==> config.mk <==
export PLATFORM = asap7
export DESIGN_NAME = score_digits_drawer_flat
export DESIGN_NICKNAME = d
export VERILOG_FILES = /design/src/rtl/score_pkg.sv /design/src/rtl/score_digits_drawer_if.sv /design/src/rtl/digit_font_rom.sv /design/src/rtl/score_digits_drawer.sv /design/src/flat_wrapper.sv
export SDC_FILE = /design/constraint.sdc
export NUM_CORES = 1
export LEC_CHECK = 0
export ABC_CLOCK_PERIOD_IN_PS = 450
export BUFFER_PORTS_ARGS = -buffer_cell BUFx2_ASAP7_75t_R
export CAP_MARGIN = 20
export CORE_MARGIN = 3
export CORE_UTILIZATION = 36
export CORNER = TC
export CTS_BUF_LIST = BUFx8_ASAP7_75t_R
export CTS_CLUSTER_DIAMETER = 20
export CTS_CLUSTER_SIZE = 40
export DETAILED_ROUTE_END_ITERATION = 10
export HOLD_SLACK_MARGIN = 10.0
export SLEW_MARGIN = 20
export SYNTH_ARGS = -nofsm -noshare
export SYNTH_HDL_FRONTEND = slang
export SYNTH_HIERARCHICAL = 1
export SYNTH_MINIMUM_KEEP_SIZE = 0
export SYNTH_SLANG_ARGS = --single-unit
export TNS_END_PERCENT = 5
==> constraint.sdc <==
# times in ps, capacitances in fF
create_clock -name clk -period 450 [get_ports clk]
set_clock_uncertainty 10 [all_clocks]
set_input_delay 45 -clock clk [delete_from_list [all_inputs] [get_ports clk]]
set_output_delay 45 -clock clk [all_outputs]
set_load 2 [all_outputs]
==> src/rtl/score_pkg.sv <==
// score_pkg: shared constants, BCD digit type and carry helper for the score overlay
package score_pkg;
  localparam int DIGIT_W = 16;
  localparam int DIGIT_H = 32;
  localparam int NUM_DIGITS = 4;
  localparam int FIELD_W = 64;
  typedef logic [3:0] bcd_t;
  function automatic logic [4:0] bcd_inc(bcd_t d, logic cin);
    return (cin && d == 4'd9) ? 5'b1_0000 : {1'b0, d + bcd_t'(cin)};
  endfunction
endpackage

==> src/rtl/score_digits_drawer_if.sv <==
// score_digits_drawer_if: pixel scan inputs and draw request/colour outputs of a drawer
interface score_digits_drawer_if;
  logic        startOfFrame;
  logic [10:0] pixelX;
  logic [10:0] pixelY;
  logic        valuesRequest;
  logic [7:0]  valuesRGB;
  modport master(input startOfFrame, pixelX, pixelY, output valuesRequest, valuesRGB);
  modport slave(output startOfFrame, pixelX, pixelY, input valuesRequest, valuesRGB);
endinterface

==> src/rtl/digit_font_rom.sv <==
// digit_font_rom: combinational 8x16 glyph table for decimal digits, blank above 9
module digit_font_rom
  import score_pkg::*;
(
  input  bcd_t       digit,
  input  logic [3:0] row,
  output logic [7:0] fontRow
);
  logic [127:0] glyph;
  // one 16-row glyph per digit, row 0 in the top byte
  always_comb begin
    case (digit)
      4'd0:    glyph = 128'h00007CC6C6CEDEF6E6C6C67C00000000;
      4'd1:    glyph = 128'h0000183878181818181818_7E00000000;
      4'd2:    glyph = 128'h00007CC6060C183060C0C6FE00000000;
      4'd3:    glyph = 128'h00007CC606063C060606C67C00000000;
      4'd4:    glyph = 128'h00000C1C3C6CCCFE0C0C0C1E00000000;
      4'd5:    glyph = 128'h0000FEC0C0C0FC060606C67C00000000;
      4'd6:    glyph = 128'h00003860C0C0FCC6C6C6C67C00000000;
      4'd7:    glyph = 128'h0000FEC606060C183030303000000000;
      4'd8:    glyph = 128'h00007CC6C6C67CC6C6C6C67C00000000;
      4'd9:    glyph = 128'h00007CC6C6C67E0606060C7800000000;
      default: glyph = '0;
    endcase
  end
  assign fontRow = glyph[{~row, 3'b111} -: 8];
endmodule

==> src/rtl/score_digits_drawer.sv <==
// score_digits_drawer: BCD score accumulator rendered as a blinking 4-digit overlay
module score_digits_drawer
  import score_pkg::*;
#(
  parameter logic [10:0] TOP_X       = 11'd16,
  parameter logic [10:0] TOP_Y       = 11'd16,
  parameter logic [7:0]  DIGIT_COLOR = 8'hFF,
  parameter int          BLINK_LOG2  = 5
) (
  input  logic                 clk,
  input  logic                 resetN,
  score_digits_drawer_if.master bus,
  input  logic                 addPoints,
  input  logic [3:0]           addValue,
  input  logic                 clearScore,
  input  logic                 gameOver,
  output logic [15:0]          scoreBCD
);
  logic [15:0] score_d, score_q, disp_d, disp_q;
  logic [BLINK_LOG2:0] frame_cnt_d, frame_cnt_q;
  logic go_d, go_q, req_d, req_q;
  logic [7:0] rgb_d, rgb_q, font_row;
  bcd_t add_v, units, dig;
  logic [4:0] u_sum, t_r, h_r, th_r;
  logic u_c, in_field, visible, blank;
  logic [10:0] off_x, off_y;
  logic [1:0] idx;
  // score arithmetic, frame snapshot and blink counter
  always_comb begin
    add_v = addValue > 4'd9 ? 4'd9 : addValue;
    u_sum = {1'b0, score_q[3:0]} + {1'b0, add_v};
    u_c = u_sum > 5'd9;
    units = u_c ? 4'(u_sum - 5'd10) : u_sum[3:0];
    t_r = bcd_inc(score_q[7:4], u_c);
    h_r = bcd_inc(score_q[11:8], t_r[4]);
    th_r = bcd_inc(score_q[15:12], h_r[4]);
    score_d = clearScore ? 16'h0000 : !addPoints ? score_q :
              th_r[4] ? 16'h9999 : {th_r[3:0], h_r[3:0], t_r[3:0], units};
    disp_d = bus.startOfFrame ? score_q : disp_q;
    go_d = gameOver;
    frame_cnt_d = (gameOver && !go_q) ? '0 : bus.startOfFrame ? frame_cnt_q + 1'b1 : frame_cnt_q;
  end
  digit_font_rom u_rom (.digit(dig), .row(off_y[4:1]), .fontRow(font_row));
  // pixel hit test: field bounds, digit select, leading-zero blanking, font bit
  always_comb begin
    off_x = bus.pixelX - TOP_X;
    off_y = bus.pixelY - TOP_Y;
    in_field = bus.pixelX >= TOP_X && off_x < 11'(FIELD_W) && bus.pixelY >= TOP_Y && off_y < 11'(DIGIT_H);
    idx = off_x[5:4];
    dig = idx == 2'd0 ? disp_q[15:12] : idx == 2'd1 ? disp_q[11:8] : idx == 2'd2 ? disp_q[7:4] : disp_q[3:0];
    blank = idx == 2'd0 ? ~|disp_q[15:12] : idx == 2'd1 ? ~|disp_q[15:8] : idx == 2'd2 ? ~|disp_q[15:4] : 1'b0;
    visible = !gameOver || !frame_cnt_q[BLINK_LOG2];
    req_d = in_field && visible && !blank && font_row[3'd7 - off_x[3:1]];
    rgb_d = req_d ? DIGIT_COLOR : 8'h00;
  end
  // state and the single output register stage
  always_ff @(posedge clk or negedge resetN) begin
    if (!resetN) begin
      score_q <= '0;
      disp_q <= '0;
      frame_cnt_q <= '0;
      go_q <= 1'b0;
      req_q <= 1'b0;
      rgb_q <= 8'h00;
    end else begin
      score_q <= score_d;
      disp_q <= disp_d;
      frame_cnt_q <= frame_cnt_d;
      go_q <= go_d;
      req_q <= req_d;
      rgb_q <= rgb_d;
    end
  end
  assign bus.valuesRequest = req_q;
  assign bus.valuesRGB = rgb_q;
  assign scoreBCD = score_q;
endmodule

==> src/flat_wrapper.sv <==
// flat-port wrapper written by rule: the top's interface ports become plain ports
module score_digits_drawer_flat import score_pkg::*;
#(
  parameter logic [10:0] TOP_X       = 11'd16,
  parameter logic [10:0] TOP_Y       = 11'd16,
  parameter logic [7:0]  DIGIT_COLOR = 8'hFF,
  parameter int          BLINK_LOG2  = 5
)
  (clk, resetN, addPoints, addValue, clearScore, gameOver, scoreBCD, bus_startOfFrame, bus_pixelX, bus_pixelY, bus_valuesRequest, bus_valuesRGB);
  score_digits_drawer_if bus_i ();
  input  logic clk;
  input  logic resetN;
  input  logic addPoints;
  input  logic [3:0] addValue;
  input  logic clearScore;
  input  logic gameOver;
  output logic [15:0] scoreBCD;
  input wire logic [$bits(bus_i.startOfFrame)-1:0] bus_startOfFrame;
  input wire logic [$bits(bus_i.pixelX)-1:0] bus_pixelX;
  input wire logic [$bits(bus_i.pixelY)-1:0] bus_pixelY;
  output wire logic [$bits(bus_i.valuesRequest)-1:0] bus_valuesRequest;
  output wire logic [$bits(bus_i.valuesRGB)-1:0] bus_valuesRGB;
  assign bus_i.startOfFrame = bus_startOfFrame;
  assign bus_i.pixelX = bus_pixelX;
  assign bus_i.pixelY = bus_pixelY;
  assign bus_valuesRequest = bus_i.valuesRequest;
  assign bus_valuesRGB = bus_i.valuesRGB;
  score_digits_drawer #(.TOP_X(TOP_X), .TOP_Y(TOP_Y), .DIGIT_COLOR(DIGIT_COLOR), .BLINK_LOG2(BLINK_LOG2)) u_core (.clk(clk), .resetN(resetN), .bus(bus_i), .addPoints(addPoints), .addValue(addValue), .clearScore(clearScore), .gameOver(gameOver), .scoreBCD(scoreBCD));
endmodule
* After elaboration in Yosys (flattened, before gate mapping)
Memories as Yosys holds them, arrays and structs flattened. Cells that the tools add are included.
Word-level totals: bits of input ports 32, memories 1, word-level logic and storage cells 73, memory bits (read-only) 1120, flip-flop bits (word level) 48
Memory list:
- (no name shown) | words 16, width 70, read ports 1, clocked after memory_dff 0, wr ports 0, line digit_font_rom.sv:12 | case (digit)
Cells by class: shift-type cells 1, magnitude comparators 7, reduce and logical (&&, ||, !) cells 24, add/sub/neg operators 9, multiplexer cells 19, equality and inequality tests 5, bitwise gates (word level) 1
Operators with widths (count):
- $shiftx A135 B8 Y8 | 1
- $mux W16 | 3
- $ge A11 B5 Y1 const B | 2
- $sub A11 B5 Y11 const B | 2
- $mux W4 | 5
- $mux W5 | 3
- $add A4 B1 Y4 | 3
- $eq A4 B4 Y1 const B | 3
- $mux W6 | 2
- $reduce_or A12 Y1 | 1
- $lt A11 B6 Y1 const B | 1
- $lt A11 B7 Y1 const B | 1
- $logic_and A1 B1 Y1 | 10
- $mux W8 | 1
- $reduce_or A8 Y1 | 1
- $logic_not A1 Y1 | 7
- $add A6 B1 Y6 const B | 1
- $add A4 B4 Y5 | 1
- $gt A5 B4 Y1 const B | 1
- $gt A4 B4 Y1 const B | 1
- $lt A3 B4 Y1 const B | 1
- $mux W1 | 4
- $not A4 Y4 | 1
- $reduce_bool A2 Y1 | 2
- 8 further kinds | 8

* Depth between registers and ports, before layout
Gate-level depths: netlist of the first run.
depth in word-level cells 13, gate-level depth with buffers 18, depth with buffers taken out 14

* Modules after synthesis
Netlist of the first run, hierarchy kept.
By module, submodules not included:
- score_digits_drawer | sequential area each 15.163 µm², instances 1, area an instance 37.602 µm², cells an instance 283
- digit_font_rom | sequential area each 0.000 µm², instances 1, area an instance 18.283 µm², cells an instance 181

* Least setup slack after synthesis of the first run
OpenSTA, ideal clock, no wires.
path type input -> register, from input port bus_pixelX[4], to register u_core.rgb_q[6] (netlist: u_core/bus.valuesRGB[6]), setup time 24.2 ps, arrival 452.6 ps, path slack -36.8 ps, stages 18, buffers on the path 4, cells stage by stage BUFx2 BUFx2 NOR2x1 AO21x1 AO21x1 BUFx6f OR2x2 BUFx6f NAND2x1 OA211x2 OA21x2 AO211x2 INVx1 OA211x2 INVx1 OA211x2 AO21x1 AND5x1
On the way: longest elaborated chain between the ends 11
Ends and longest elaborated chain:
- start, declared | line flat_wrapper.sv:19 | input wire logic [$bits(bus_i.pixelX)-1:0] bus_pixelX;
- $sub A11 B5 Y11 (*) | line score_digits_drawer.sv:46 | off_x = bus.pixelX - TOP_X;
- $eq A2 B2 Y1 | line score_digits_drawer.sv:50 | dig = idx == 2'd0 ? disp_q[15:12] : idx == 2'd1 ? disp_q[11:8] : idx == 2'd2 ? disp_q[7:4] : disp_q[3:0];
- $mux W4 (2 in series) | line score_digits_drawer.sv:50
- $mux W4 (*) | line score_digits_drawer.sv:50
- named net u_core.dig[2] | line score_digits_drawer.sv:23 | bcd_t add_v, units, dig;
- $mem_v2 Z16 W70 (*)
- $shiftx A135 B8 Y8 (*) | line digit_font_rom.sv:26 | assign fontRow = glyph[{~row, 3'b111} -: 8];
- named net u_core.font_row[2] | line score_digits_drawer.sv:22 | logic [7:0] rgb_d, rgb_q, font_row;
- $bmux W1 S3 (*) | line score_digits_drawer.sv:53 | req_d = in_field && visible && !blank && font_row[3'd7 - off_x[3:1]];
- $mux W1 (not written as such) (*) | line score_digits_drawer.sv:53
- $logic_and A1 B1 Y1 (*) | line score_digits_drawer.sv:53
- named net u_core.req_d | line score_digits_drawer.sv:21 | logic go_d, go_q, req_d, req_q;
- $mux W8 (*) | line score_digits_drawer.sv:54 | rgb_d = req_d ? DIGIT_COLOR : 8'h00;
- end signal, assigned | line score_digits_drawer.sv:71 | rgb_q <= rgb_d;
- end, declared | line score_digits_drawer.sv:22
The timed path passes the listed nets; every way through them passes the cells marked *. The select of a mux whose other input is x is not followed. A chain may end at the register's enable or synchronous reset.

* Final worst setup path of the first run
from register u_core.disp_q[13], to register u_core.rgb_q[6] (netlist: u_core/bus.valuesRGB[6])
RTL lines:
- start, declared | line score_digits_drawer.sv:19 | logic [15:0] score_d, score_q, disp_d, disp_q;
- start signal, assigned | line score_digits_drawer.sv:67 | disp_q <= disp_d;
- $mux W4 | line score_digits_drawer.sv:50
- named net u_core.dig[1] | line score_digits_drawer.sv:23
- $mem_v2 Z16 W70
- $shiftx A135 B8 Y8 | line digit_font_rom.sv:26
- named net u_core.font_row[6] | line score_digits_drawer.sv:22
- $bmux W1 S3 | line score_digits_drawer.sv:53
- $mux W1 (not written as such) | line score_digits_drawer.sv:53
- $logic_and A1 B1 Y1 | line score_digits_drawer.sv:53
- named net u_core.req_d | line score_digits_drawer.sv:21
- $mux W8 | line score_digits_drawer.sv:54
The timed path passes the listed nets, and every way through them passes these cells. The select of a mux whose other input is x is not followed.

==> results of run 1 <==
-- worst register-to-register path: cells and delay by family, from the launching register on --
family	cells	stage delay (ps)
buf+inv	3	44
compound gates	8	219
flops	1	64
simple gates	4	94
-- power breakdown --
part | leakage (nW) | switching [W] | internal [W]
Combinational | 48.5 | 0.0000924 | 0.0000992
Sequential | 6.27 | 0.00000615 | 0.0000816
Clock | 1.42 | 0.0000384 | 0.0000404
Total | 56.2 | 0.000137 | 0.000221
-- registers in the layout, summed over array words and instances, names as in the netlist --
register,count
u_core/go_q,1
u_core/scoreBCD,16
u_core/disp_q,16
u_core/frame_cnt_q,6
u_core/bus.valuesRGB,1
-- logic make-up after synthesis --
family,count (synthesis),share of synthesized area
compound gates,143,0.290
fa+ha+maj,3,0.00991
xor+xnor,16,0.0459
simple gates,170,0.278
buf+inv,90,0.103
other cells,2,0.00157
flops,40,0.271
-- final timing paths --
kind,start,to
max in group asynchronous,resetN,u_core/frame_cnt_q[4]
min reg2reg,u_core/scoreBCD[1],u_core/disp_q[1]
min in group clk,bus_pixelX[6],u_core/bus.valuesRGB[6]
max,u_core/disp_q[13],u_core/bus.valuesRGB[6]
min,resetN,u_core/scoreBCD[9]
max reg2reg,u_core/disp_q[13],u_core/bus.valuesRGB[6]
-- cell type report --
class                           count  area share
Multi-Input combinational cell    332       0.503
Sequential cell                    40       0.217
Timing Repair Buffer              136       0.168
Tap cell                           90      0.0376
Inverter                           52      0.0338
Tie cell                           41      0.0257
Clock buffer                        5      0.0125
Clock inverter                      3     0.00313
-- layout by cell type (no fill, tap or decap), types with 2 or more instances in the layout --
cell type,count
AO32x1,9
AO21x2,3
INVx2,7
OR4x1,9
OR5x1,3
NAND2x1,40
OAI21x1,8
NOR2x1,19
OA21x2,39
OR3x1,22
BUFx3,68
AND5x1,4
BUFx6f,11
AND2x2,26
DFFASRHQNx1,40
FAx1,2
INVx1,46
AOI21x1,14
BUFx8,5
AO21x1,29
AOI211x1,7
TIEHIx1,40
BUFx2,57
AND3x1,23
OR2x2,8
AND4x1,10
XOR2x2,5
AO221x1,8
XNOR2x2,11
AO211x2,2
OA211x2,20
-- metrics by stage --
step           power (W)  TNS [ps]  std cells  cell area [sq um]
3_3_place_gp    0.000274      -110        682               67.8
5_1_grt         0.000371     -10.6        699               69.8
4_1_cts         0.000357         0        699               69.7
2_1_floorplan   0.000227      -248        503               57.6
6_report        0.000358         0        699               69.8
3_5_place_dp    0.000275      -138        682               67.8
-- per-layer routing --
metal | part of all wire | wire, um | vias up | track usage
M1 | - | - | 1865 | -
M5 | 0.017 | 24 | 0 | 0.00665
M7 | 0 | 0 | - | 0
M3 | 0.48 | 660 | 265 | 0.0948
M6 | 0 | 0 | 0 | 0
M4 | 0.12 | 165 | 28 | 0.0223
M2 | 0.38 | 527 | 2614 | 0.107
-- what timing repair did --
action                     in CTS  in global routing
gates cloned                    0                  0
pin swaps                       3                  1
hold buffers                    3                  0
setup buffers                   6                  0
resized for setup               5                  2
hold endpoints to repair        2                  0
setup endpoints to repair       1                  1
==> summary.txt, run 1 <==
Status = finished, final reports clean
Fillers = 806
Final nets = 642
Routed WL per cell = 1.97 um
First-pass DRT Iterations = 4
Final Cycle Share = 0.999
Syn Inst Count = 464
Avg Inst Size Synth = 0.120 sq um
Row cnt = 45
LEAKAGE = 56.2 nW
Vias = 4,772
CP endpoint kind = register
Reg2reg path depth = 15
Final worst setup slack = 0.574 ps
Pre-CTS WS = -37.8 ps
P per Cell Area = 5130 nW/um^2
Vias in the first global route = 4,301
GP Congestion = 0.527
Chip Height = 18.5 um
Final-report hold violation count = 0
CTS tree = built
CP Max Fanout = 7
Sequential share of the synthesized area = 0.271
Reg-to-reg slack, setup = 0.6 ps
Synthesis Warnings = 34
GRT Util Overall = 0.0477
Buf/Inv on CP = 3
CTS buffer count = 5
Worst path top cell family by delay = compound AO/OA/AOI/OAI gates
Crit path launch type = register
Critical-path top delay cell = DFFASRHQNx1
Crit-path cells = NAND2x1 > OA211x2 > AO21x2 > BUFx6f > OA21x2 > OR3x1 > OA211x2 > AOI211x1 > OR3x1 > INVx1 > OA211x2 > INVx1 > OA21x2 > AO21x1 > AND5x1
Total gr overflow = 0
Max Slew Vio Count = 0
Unrepaired setup endpoints after global routing = true
Clk slew on worst S/H paths = 18 ps
Final Util = 0.463
Fraction of registers with async set or reset after synthesis = 1.00
# IOs = 57
Hold Path Class = in -> async
H-tree depth reported by CTS = 2
WP data required = 470 ps
Synth Register Bits = 40
Area growth, synth to finish = 25.0%
Clock root buffer = BUFx8
Initial Utilization = 0.370
Worst-Skew Late Latency = 49 ps
Drc violations = 0
Routed wire length = 1380 um
Synth Cell Area = 55.9 sq um
Critical path class = reg -> reg
WHS = 15.8 ps
Max-cap viol count = 0
Via-to-Cell Ratio = 6.83
Most instantiated cells after synthesis = INVx1 (46), NAND2x1 (41), DFFASRHQNx1 (40)
Peak supply drop = 1.92 mV
Die W = 18.5 um
Max Fclk = 2230 MHz
Rel. slew slack = 0.442
Max stage delay on crit path = 64 ps
Clock sinks = 40
CP most frequent cell = OA211x2
N_diodes = 0
Number of distinct library cells after synthesis = 39
Hpwl dp = 1100 um
Fin crit period = 449 ps
Top FF cell, synth = DFFASRHQNx1
Synth area leaders = DFFASRHQNx1 (27%), OA21x2 (7.1%), NAND2x1 (6.4%), AO21x1 (5.0%), OA211x2 (4.2%)
Top-area cell type share of the netlist area = 0.271
First-pass GRT wire length = 2160 um
WP data arrival = 469 ps
Final setup viols = 0
Most frequent cell after synthesis = INVx1
Initial drt markers = 172
Core ar. = 151 sq um
Synth area leader = DFFASRHQNx1
Fraction of layout cells with a size suffix above 1 = 0.447
Area occupied by multi-input gates = 35.1 sq um
Maximum clock insertion buffer count = 2
Crit path depth = 15
Die ar. = 341 sq um
Tightest Pin Transition = 179 ps
Largest net degree at the start of global routing = 41
ANT nets after route = 0
IO Port Bufs = 54
FF/Latch Area = 15.2 sq um
No activity file was read; power rests on OpenSTA's default activity.
==> run 2, diff against run 1 <==
- ABC_AREA: not set -> 1
==> summary.txt, run 2 <==
Maximum clock insertion buffer count = 2 (unchanged)
Final nets = 639 (was 642)
Vias = 4,306 (was 4,772)
Number of distinct library cells after synthesis = 39 (unchanged)
Peak supply drop = 1.97 mV (was 1.92 mV)
Post-CTS sizing = 0 (was 5)
Pre-CTS WS = -14.6 ps (was -37.8 ps)
Synth area leaders = DFFASRHQNx1 (27%), NAND2x1 (11%), NOR2x1 (8.3%), OAI21x1 (7.8%), AOI21x1 (7.0%) (was DFFASRHQNx1 (27%), OA21x2 (7.1%), NAND2x1 (6.4%), AO21x1 (5.0%), OA211x2 (4.2%))
Synth Register Bits = 40 (unchanged)
Most frequent cell after synthesis = NAND2x1 (was INVx1)
Core ar. = 152 sq um (was 151 sq um)
Clock root buffer = BUFx8 (unchanged)
First-pass DRT Iterations = 4 (unchanged)
Crit path launch type = register (unchanged)
Chip Height = 18.5 um (about the same)
# IOs = 57 (unchanged)
ANT nets after route = 0 (unchanged)
Largest net degree at the start of global routing = 41 (unchanged)
Routed WL per cell = 1.82 um (was 1.97 um)
Fraction of registers with async set or reset after synthesis = 1.00 (unchanged)
Final worst setup slack = 18.0 ps (was 0.574 ps)
N_diodes = 0 (unchanged)
Hpwl dp = 1090 um (was 1100 um)
Most common cell after layout, fill and taps aside = NAND2x1 (was BUFx3)
Initial Utilization = 0.374 (was 0.370)
P per Cell Area = 4860 nW/um^2 (was 5130 nW/um^2)
Final-report hold violation count = 0 (unchanged)
Tightest Pin Transition = 179 ps (about the same)
Most instantiated cells after synthesis = NAND2x1 (68), INVx1 (61), NOR2x1 (54) (was INVx1 (46), NAND2x1 (41), DFFASRHQNx1 (40))
Critical path class = reg -> reg (unchanged)
Total gr overflow = 0 (unchanged)
CP Max Fanout = 9 (was 7)
Vias in the first global route = 4,195 (was 4,301)
GP Congestion = 0.564 (was 0.527)
Die W = 18.5 um (about the same)
Synthesis Warnings = 34 (unchanged)
GRT Util Overall = 0.0448 (was 0.0477)
WP data required = 472 ps (was 470 ps)
Avg Inst Size Synth = 0.117 sq um (was 0.120 sq um)
Hold Path Class = in -> async (unchanged)
Fraction of layout cells with a size suffix above 1 = 0.279 (was 0.447)
Final setup viols = 0 (unchanged)
Synth Cell Area = 56.6 sq um (was 55.9 sq um)
Most frequent cells in the layout = NAND2x1 (68), INVx1 (61), BUFx2 (56) (was BUFx3 (68), BUFx2 (57), INVx1 (46))
Initial drt markers = 68 (was 172)
Top FF cell, synth = DFFASRHQNx1 (unchanged)
IO Port Bufs = 54 (unchanged)
Routed wire length = 1270 um (was 1380 um)
Reg2reg path depth = 14 (was 15)
H-tree depth reported by CTS = 2 (unchanged)
Rel. slew slack = 0.442 (about the same)
Drc violations = 0 (unchanged)
Synth area leader = DFFASRHQNx1 (unchanged)
Clk slew on worst S/H paths = 16 ps (was 18 ps)
CP endpoint kind = register (unchanged)
Area growth, synth to finish = 20.2% (was 25.0%)
LEAKAGE = 51.7 nW (was 56.2 nW)
CTS buffer count = 5 (unchanged)
Row cnt = 45 (unchanged)
Syn Inst Count = 484 (was 464)
Final Cycle Share = 0.960 (was 0.999)
Top-area cell type share of the netlist area = 0.268 (was 0.271)
Clock sinks = 40 (unchanged)
Status = finished, final reports clean (unchanged)
WHS = 15.4 ps (was 15.8 ps)
First-pass GRT wire length = 2050 um (was 2160 um)
Max-cap viol count = 0 (unchanged)
CTS tree = built (unchanged)
Worst-Skew Late Latency = 48 ps (was 49 ps)
Die ar. = 344 sq um (was 341 sq um)
Via-to-Cell Ratio = 6.19 (was 6.83)
Sequential share of the synthesized area = 0.268 (was 0.271)
Max Slew Vio Count = 0 (unchanged)
Unrepaired setup endpoints after global routing = false (was true)
WP data arrival = 454 ps (was 469 ps)
Max Fclk = 2310 MHz (was 2230 MHz)
Fin crit period = 432 ps (was 449 ps)
-- run 2: cell types whose count changed after synthesis, moves of 9 or more --
cell and delta:
NOR2x1 +35, OAI21x1 +30, NAND2x1 +27, AOI21x1 +20, OA211x2 -19, OA21x2 -16
INVx1 +15, OR3x1 -12, AND3x1 -11, AO21x1 +10, XNOR2x2 -10, AND2x2 -9
-- run 2: cell type report --
class | instances | area [sq um]
Fill cell | 812 | 83.5
Multi-Input combinational cell | 350 | 36.1
Sequential cell | 40 | 15.2
Timing Repair Buffer | 100 | 8.16
Inverter | 67 | 3.05
Tap cell | 90 | 2.62
Tie cell | 41 | 1.79
Clock buffer | 6 | 1.05
Clock inverter | 2 | 0.117
-- run 2: cell families (layout without fill, tap and decap cells) --
family,count (synthesis),after routing,share of synthesized area
other cells,2,41,0.00154
buf+inv,92,175,0.0929
simple gates,189,189,0.318
fa+ha+maj,2,2,0.00721
flops,40,40,0.268
compound gates,154,154,0.298
xor+xnor,5,5,0.0142
-- run 2: worst paths after layout --
kind	from	endpoint	slack [ps]
hold / removal	resetN	u_core/scoreBCD[0]	15
hold reg to reg	u_core/scoreBCD[1]	u_core/scoreBCD[1]	48
setup reg to reg	u_core/disp_q[1]	u_core/bus.valuesRGB[6]	18
max in group asynchronous	resetN	u_core/disp_q[15]	375
setup / recovery	u_core/disp_q[1]	u_core/bus.valuesRGB[6]	18
min in group clk	bus_startOfFrame	u_core/frame_cnt_q[1]	17
-- run 2: metal layers --
metal	GRT usage	up-vias	part of all wire	routed length (um)
M7	0	-	0	0
M6	0	2	0	0
M5	0.0148	2	0.050	63
M4	0.0161	40	0.069	87
M3	0.0923	161	0.49	615
M2	0.0932	2321	0.40	502
M1	-	1780	-	-
-- run 2: timing repair --
item | in CTS | in global routing
hold endpoints to repair | 1 | 0
setup buffers | 0 | 0
hold buffers | 2 | 0
-- run 2: through the flow --
stage | instances | setup TNS (ps) | power [W] | utilization | area [sq um]
floorplan | 523 | 0 | 0.000211 | - | 58.3
global placement | 686 | -10.9 | 0.000250 | 0.441 | 66.8
detailed placement | 686 | -14.6 | 0.000251 | 0.441 | 66.8
CTS | 696 | 0 | 0.000333 | 0.449 | 68.1
global route | 696 | 0 | 0.000345 | 0.449 | 68.1
finish | 696 | 0 | 0.000331 | 0.449 | 68.1
-- run 2: critical path, stage by stage, from the launching register on --
cell         delay (ps)
DFFASRHQNx1          65
AO21x1               27
OA21x2               18
AOI22x1              45
BUFx3                37
XOR2x2               31
NAND2x1              28
AND2x2               29
AO21x1               20
AOI21x1              14
OAI21x1              15
NAND2x1              13
AOI21x1              12
OR3x1                18
AND4x1               30
-- run 2: report_power, final --
part / total (W) / leakage (nW) / switching [W] / internal, W
clock: 0.0000817 / 1.53 / 0.0000354 / 0.0000463
combinational: 0.000169 / 44.4 / 0.0000973 / 0.0000718
sequential: 0.0000798 / 5.85 / 0.00000568 / 0.0000742
==> run 3, diff against run 2 <==
==> constraint.sdc (replaced) <==
# times in ps, capacitances in fF
create_clock -name clk -period 450 [get_ports clk]
set_clock_uncertainty 10 [all_clocks]
set_input_delay 90 -clock clk [delete_from_list [all_inputs] [get_ports clk]]
set_output_delay 90 -clock clk [all_outputs]
set_load 2 [all_outputs]
==> summary.txt, run 3 (synthesis results as in run 2) <==
Status = finished, final reports clean (unchanged)
Final nets = 660 (was 639)
IO Port Bufs = 54 (unchanged)
Clk slew on worst S/H paths = 16 ps (about the same)
CTS tree = built (unchanged)
Chip Height = 18.5 um (unchanged)
Final Cycle Share = 0.968 (was 0.960)
CTS buffer count = 5 (unchanged)
Tightest Pin Transition = 181 ps (was 179 ps)
Final-report hold violation count = 0 (unchanged)
CP Max Fanout = 5 (was 9)
Unrepaired setup endpoints after global routing = false (unchanged)
Largest net degree at the start of global routing = 41 (unchanged)
Clock sinks = 40 (unchanged)
Vias = 4,462 (was 4,306)
Clock root buffer = BUFx8 (unchanged)
Max-cap viol count = 0 (unchanged)
Placed insts = 706 (was 686)
Die ar. = 344 sq um (unchanged)
# IOs = 57 (unchanged)
Total power draw = 0.000340 W (was 0.000331 W)
Hold Path Class = in -> reg (was in -> async)
WHS = 35.1 ps (was 15.4 ps)
Non-Filler Instances = 717 (was 696)
Max Fclk = 2300 MHz (was 2310 MHz)
CTS Hold Bufs = 0 (was 2)
Worst-Skew Late Latency = 49 ps (was 48 ps)
Max Slew Vio Count = 0 (unchanged)
WP data arrival = 456 ps (was 454 ps)
Routed wire length = 1290 um (was 1270 um)
First-pass GRT wire length = 2060 um (was 2050 um)
Via-to-Cell Ratio = 6.22 (was 6.19)
Total gr overflow = 0 (unchanged)
Initial drt markers = 85 (was 68)
Final setup viols = 0 (unchanged)
Wire length on M2 = 488 um (was 502 um)
Routed wl M3 = 617 um (was 615 um)
Fraction of layout cells with a size suffix above 1 = 0.317 (was 0.279)
Crit path launch type = input port (was register)
H-tree depth reported by CTS = 2 (unchanged)
Core ar. = 152 sq um (unchanged)
LEAKAGE = 56.0 nW (was 51.7 nW)
Most common cell after layout, fill and taps aside = NAND2x1 (unchanged)
Routed WL per cell = 1.80 um (was 1.82 um)
Peak supply drop = 1.93 mV (was 1.97 mV)
Die W = 18.5 um (unchanged)
CP endpoint kind = register (unchanged)
GP Congestion = 0.577 (was 0.564)
M4 WL = 99 um (was 87 um)
Maximum clock insertion buffer count = 2 (unchanged)
Area growth, synth to finish = 24.9% (was 20.2%)
WP data required = 470 ps (was 472 ps)
GRT Util Overall = 0.0452 (was 0.0448)
Rel. slew slack = 0.436 (was 0.442)
Vias in the first global route = 4,386 (was 4,195)
Most frequent cells in the layout = NAND2x1 (65), BUFx3 (60), INVx1 (59) (was NAND2x1 (68), INVx1 (61), BUFx2 (56))
Initial Utilization = 0.374 (unchanged)
Critical path class = in -> reg (was reg -> reg)
ANT nets after route = 0 (unchanged)
Hpwl dp = 1110 um (was 1090 um)
First-pass DRT Iterations = 4 (unchanged)
Fin crit period = 436 ps (was 432 ps)
N_diodes = 0 (unchanged)
Drc violations = 0 (unchanged)
P per Cell Area = 4810 nW/um^2 (was 4860 nW/um^2)
Fillers = 828 (was 812)
Row cnt = 45 (unchanged)
run 3: layout make-up:
| cell class | count | area (sq um) | share of cell area |
|---|---|---|---|
| Timing Repair Buffer | 121 | 10.4 | 0.146 |
| Clock inverter | 3 | 0.277 | 0.00392 |
| Clock buffer | 5 | 0.875 | 0.0124 |
| Sequential cell | 40 | 15.2 | 0.214 |
| Multi-Input combinational cell | 350 | 36.5 | 0.516 |
| Inverter | 67 | 3.11 | 0.0439 |
| Tap cell | 90 | 2.62 | 0.0371 |
| Tie cell | 41 | 1.79 | 0.0254 |
run 3: per-layer routing:
layer	up-vias	share of wire	global-route usage
M1	1822	-	-
M2	2411	0.38	0.0939
M3	181	0.48	0.0906
M4	48	0.077	0.0163
M5	0	0.067	0.0189
M6	0	0	0
M7	-	0	0
run 3: repair_timing:
| item | CTS | global route |
|---|---|---|
| setup endpoints to repair | 1 | 1 |
| gates resized for setup | 0 | 11 |
| pin swaps | 1 | 6 |
| setup buffers | 2 | 1 |
run 3: where the power goes:
part           internal [W]  leakage [nW]  switching (W)
Combinational     0.0000776          48.6       0.000101
Clock             0.0000416          1.53      0.0000404
Sequential        0.0000740          5.85     0.00000585
Total              0.000193          56.0       0.000147
run 3: per-stage QoR:
step	setup WS (ps)	instance area, sq um	utilization	setup TNS [ps]
global placement	-51.3	68.8	0.454	-247
finish	14.3	70.7	0.467	0
CTS	7.71	70.2	0.463	0
global route	0.555	70.7	0.467	0
floorplan	-9.80	58.8	-	-9.80
detailed placement	-53.8	68.8	0.454	-292
run 3: critical path: stages:
cell     delay, ps
BUFx3           20
INVx4           14
NAND2x2         11
BUFx6f          18
OA21x2          24
AOI22x1         38
NOR2x1          37
NAND2x2         28
BUFx6f          25
AND3x1          27
OAI21x1         11
AND2x2          26
OAI21x1         14
NAND2x1         11
AOI21x1         13
OR3x1           17
AND4x1          30
run 3: final timing paths:
path | end | slack [ps] | start | cells after the start
max | u_core/bus.valuesRGB[6] | 14 | bus_pixelX[4] | 17
min | u_core/go_q | 35 | gameOver | 1
max reg2reg | u_core/bus.valuesRGB[6] | 31 | u_core/disp_q[1] | 17
min reg2reg | u_core/scoreBCD[1] | 48 | u_core/scoreBCD[1] | 1
max in group asynchronous | u_core/scoreBCD[14] | 331 | resetN | 1
min in group asynchronous | u_core/scoreBCD[0] | 59 | resetN | 1
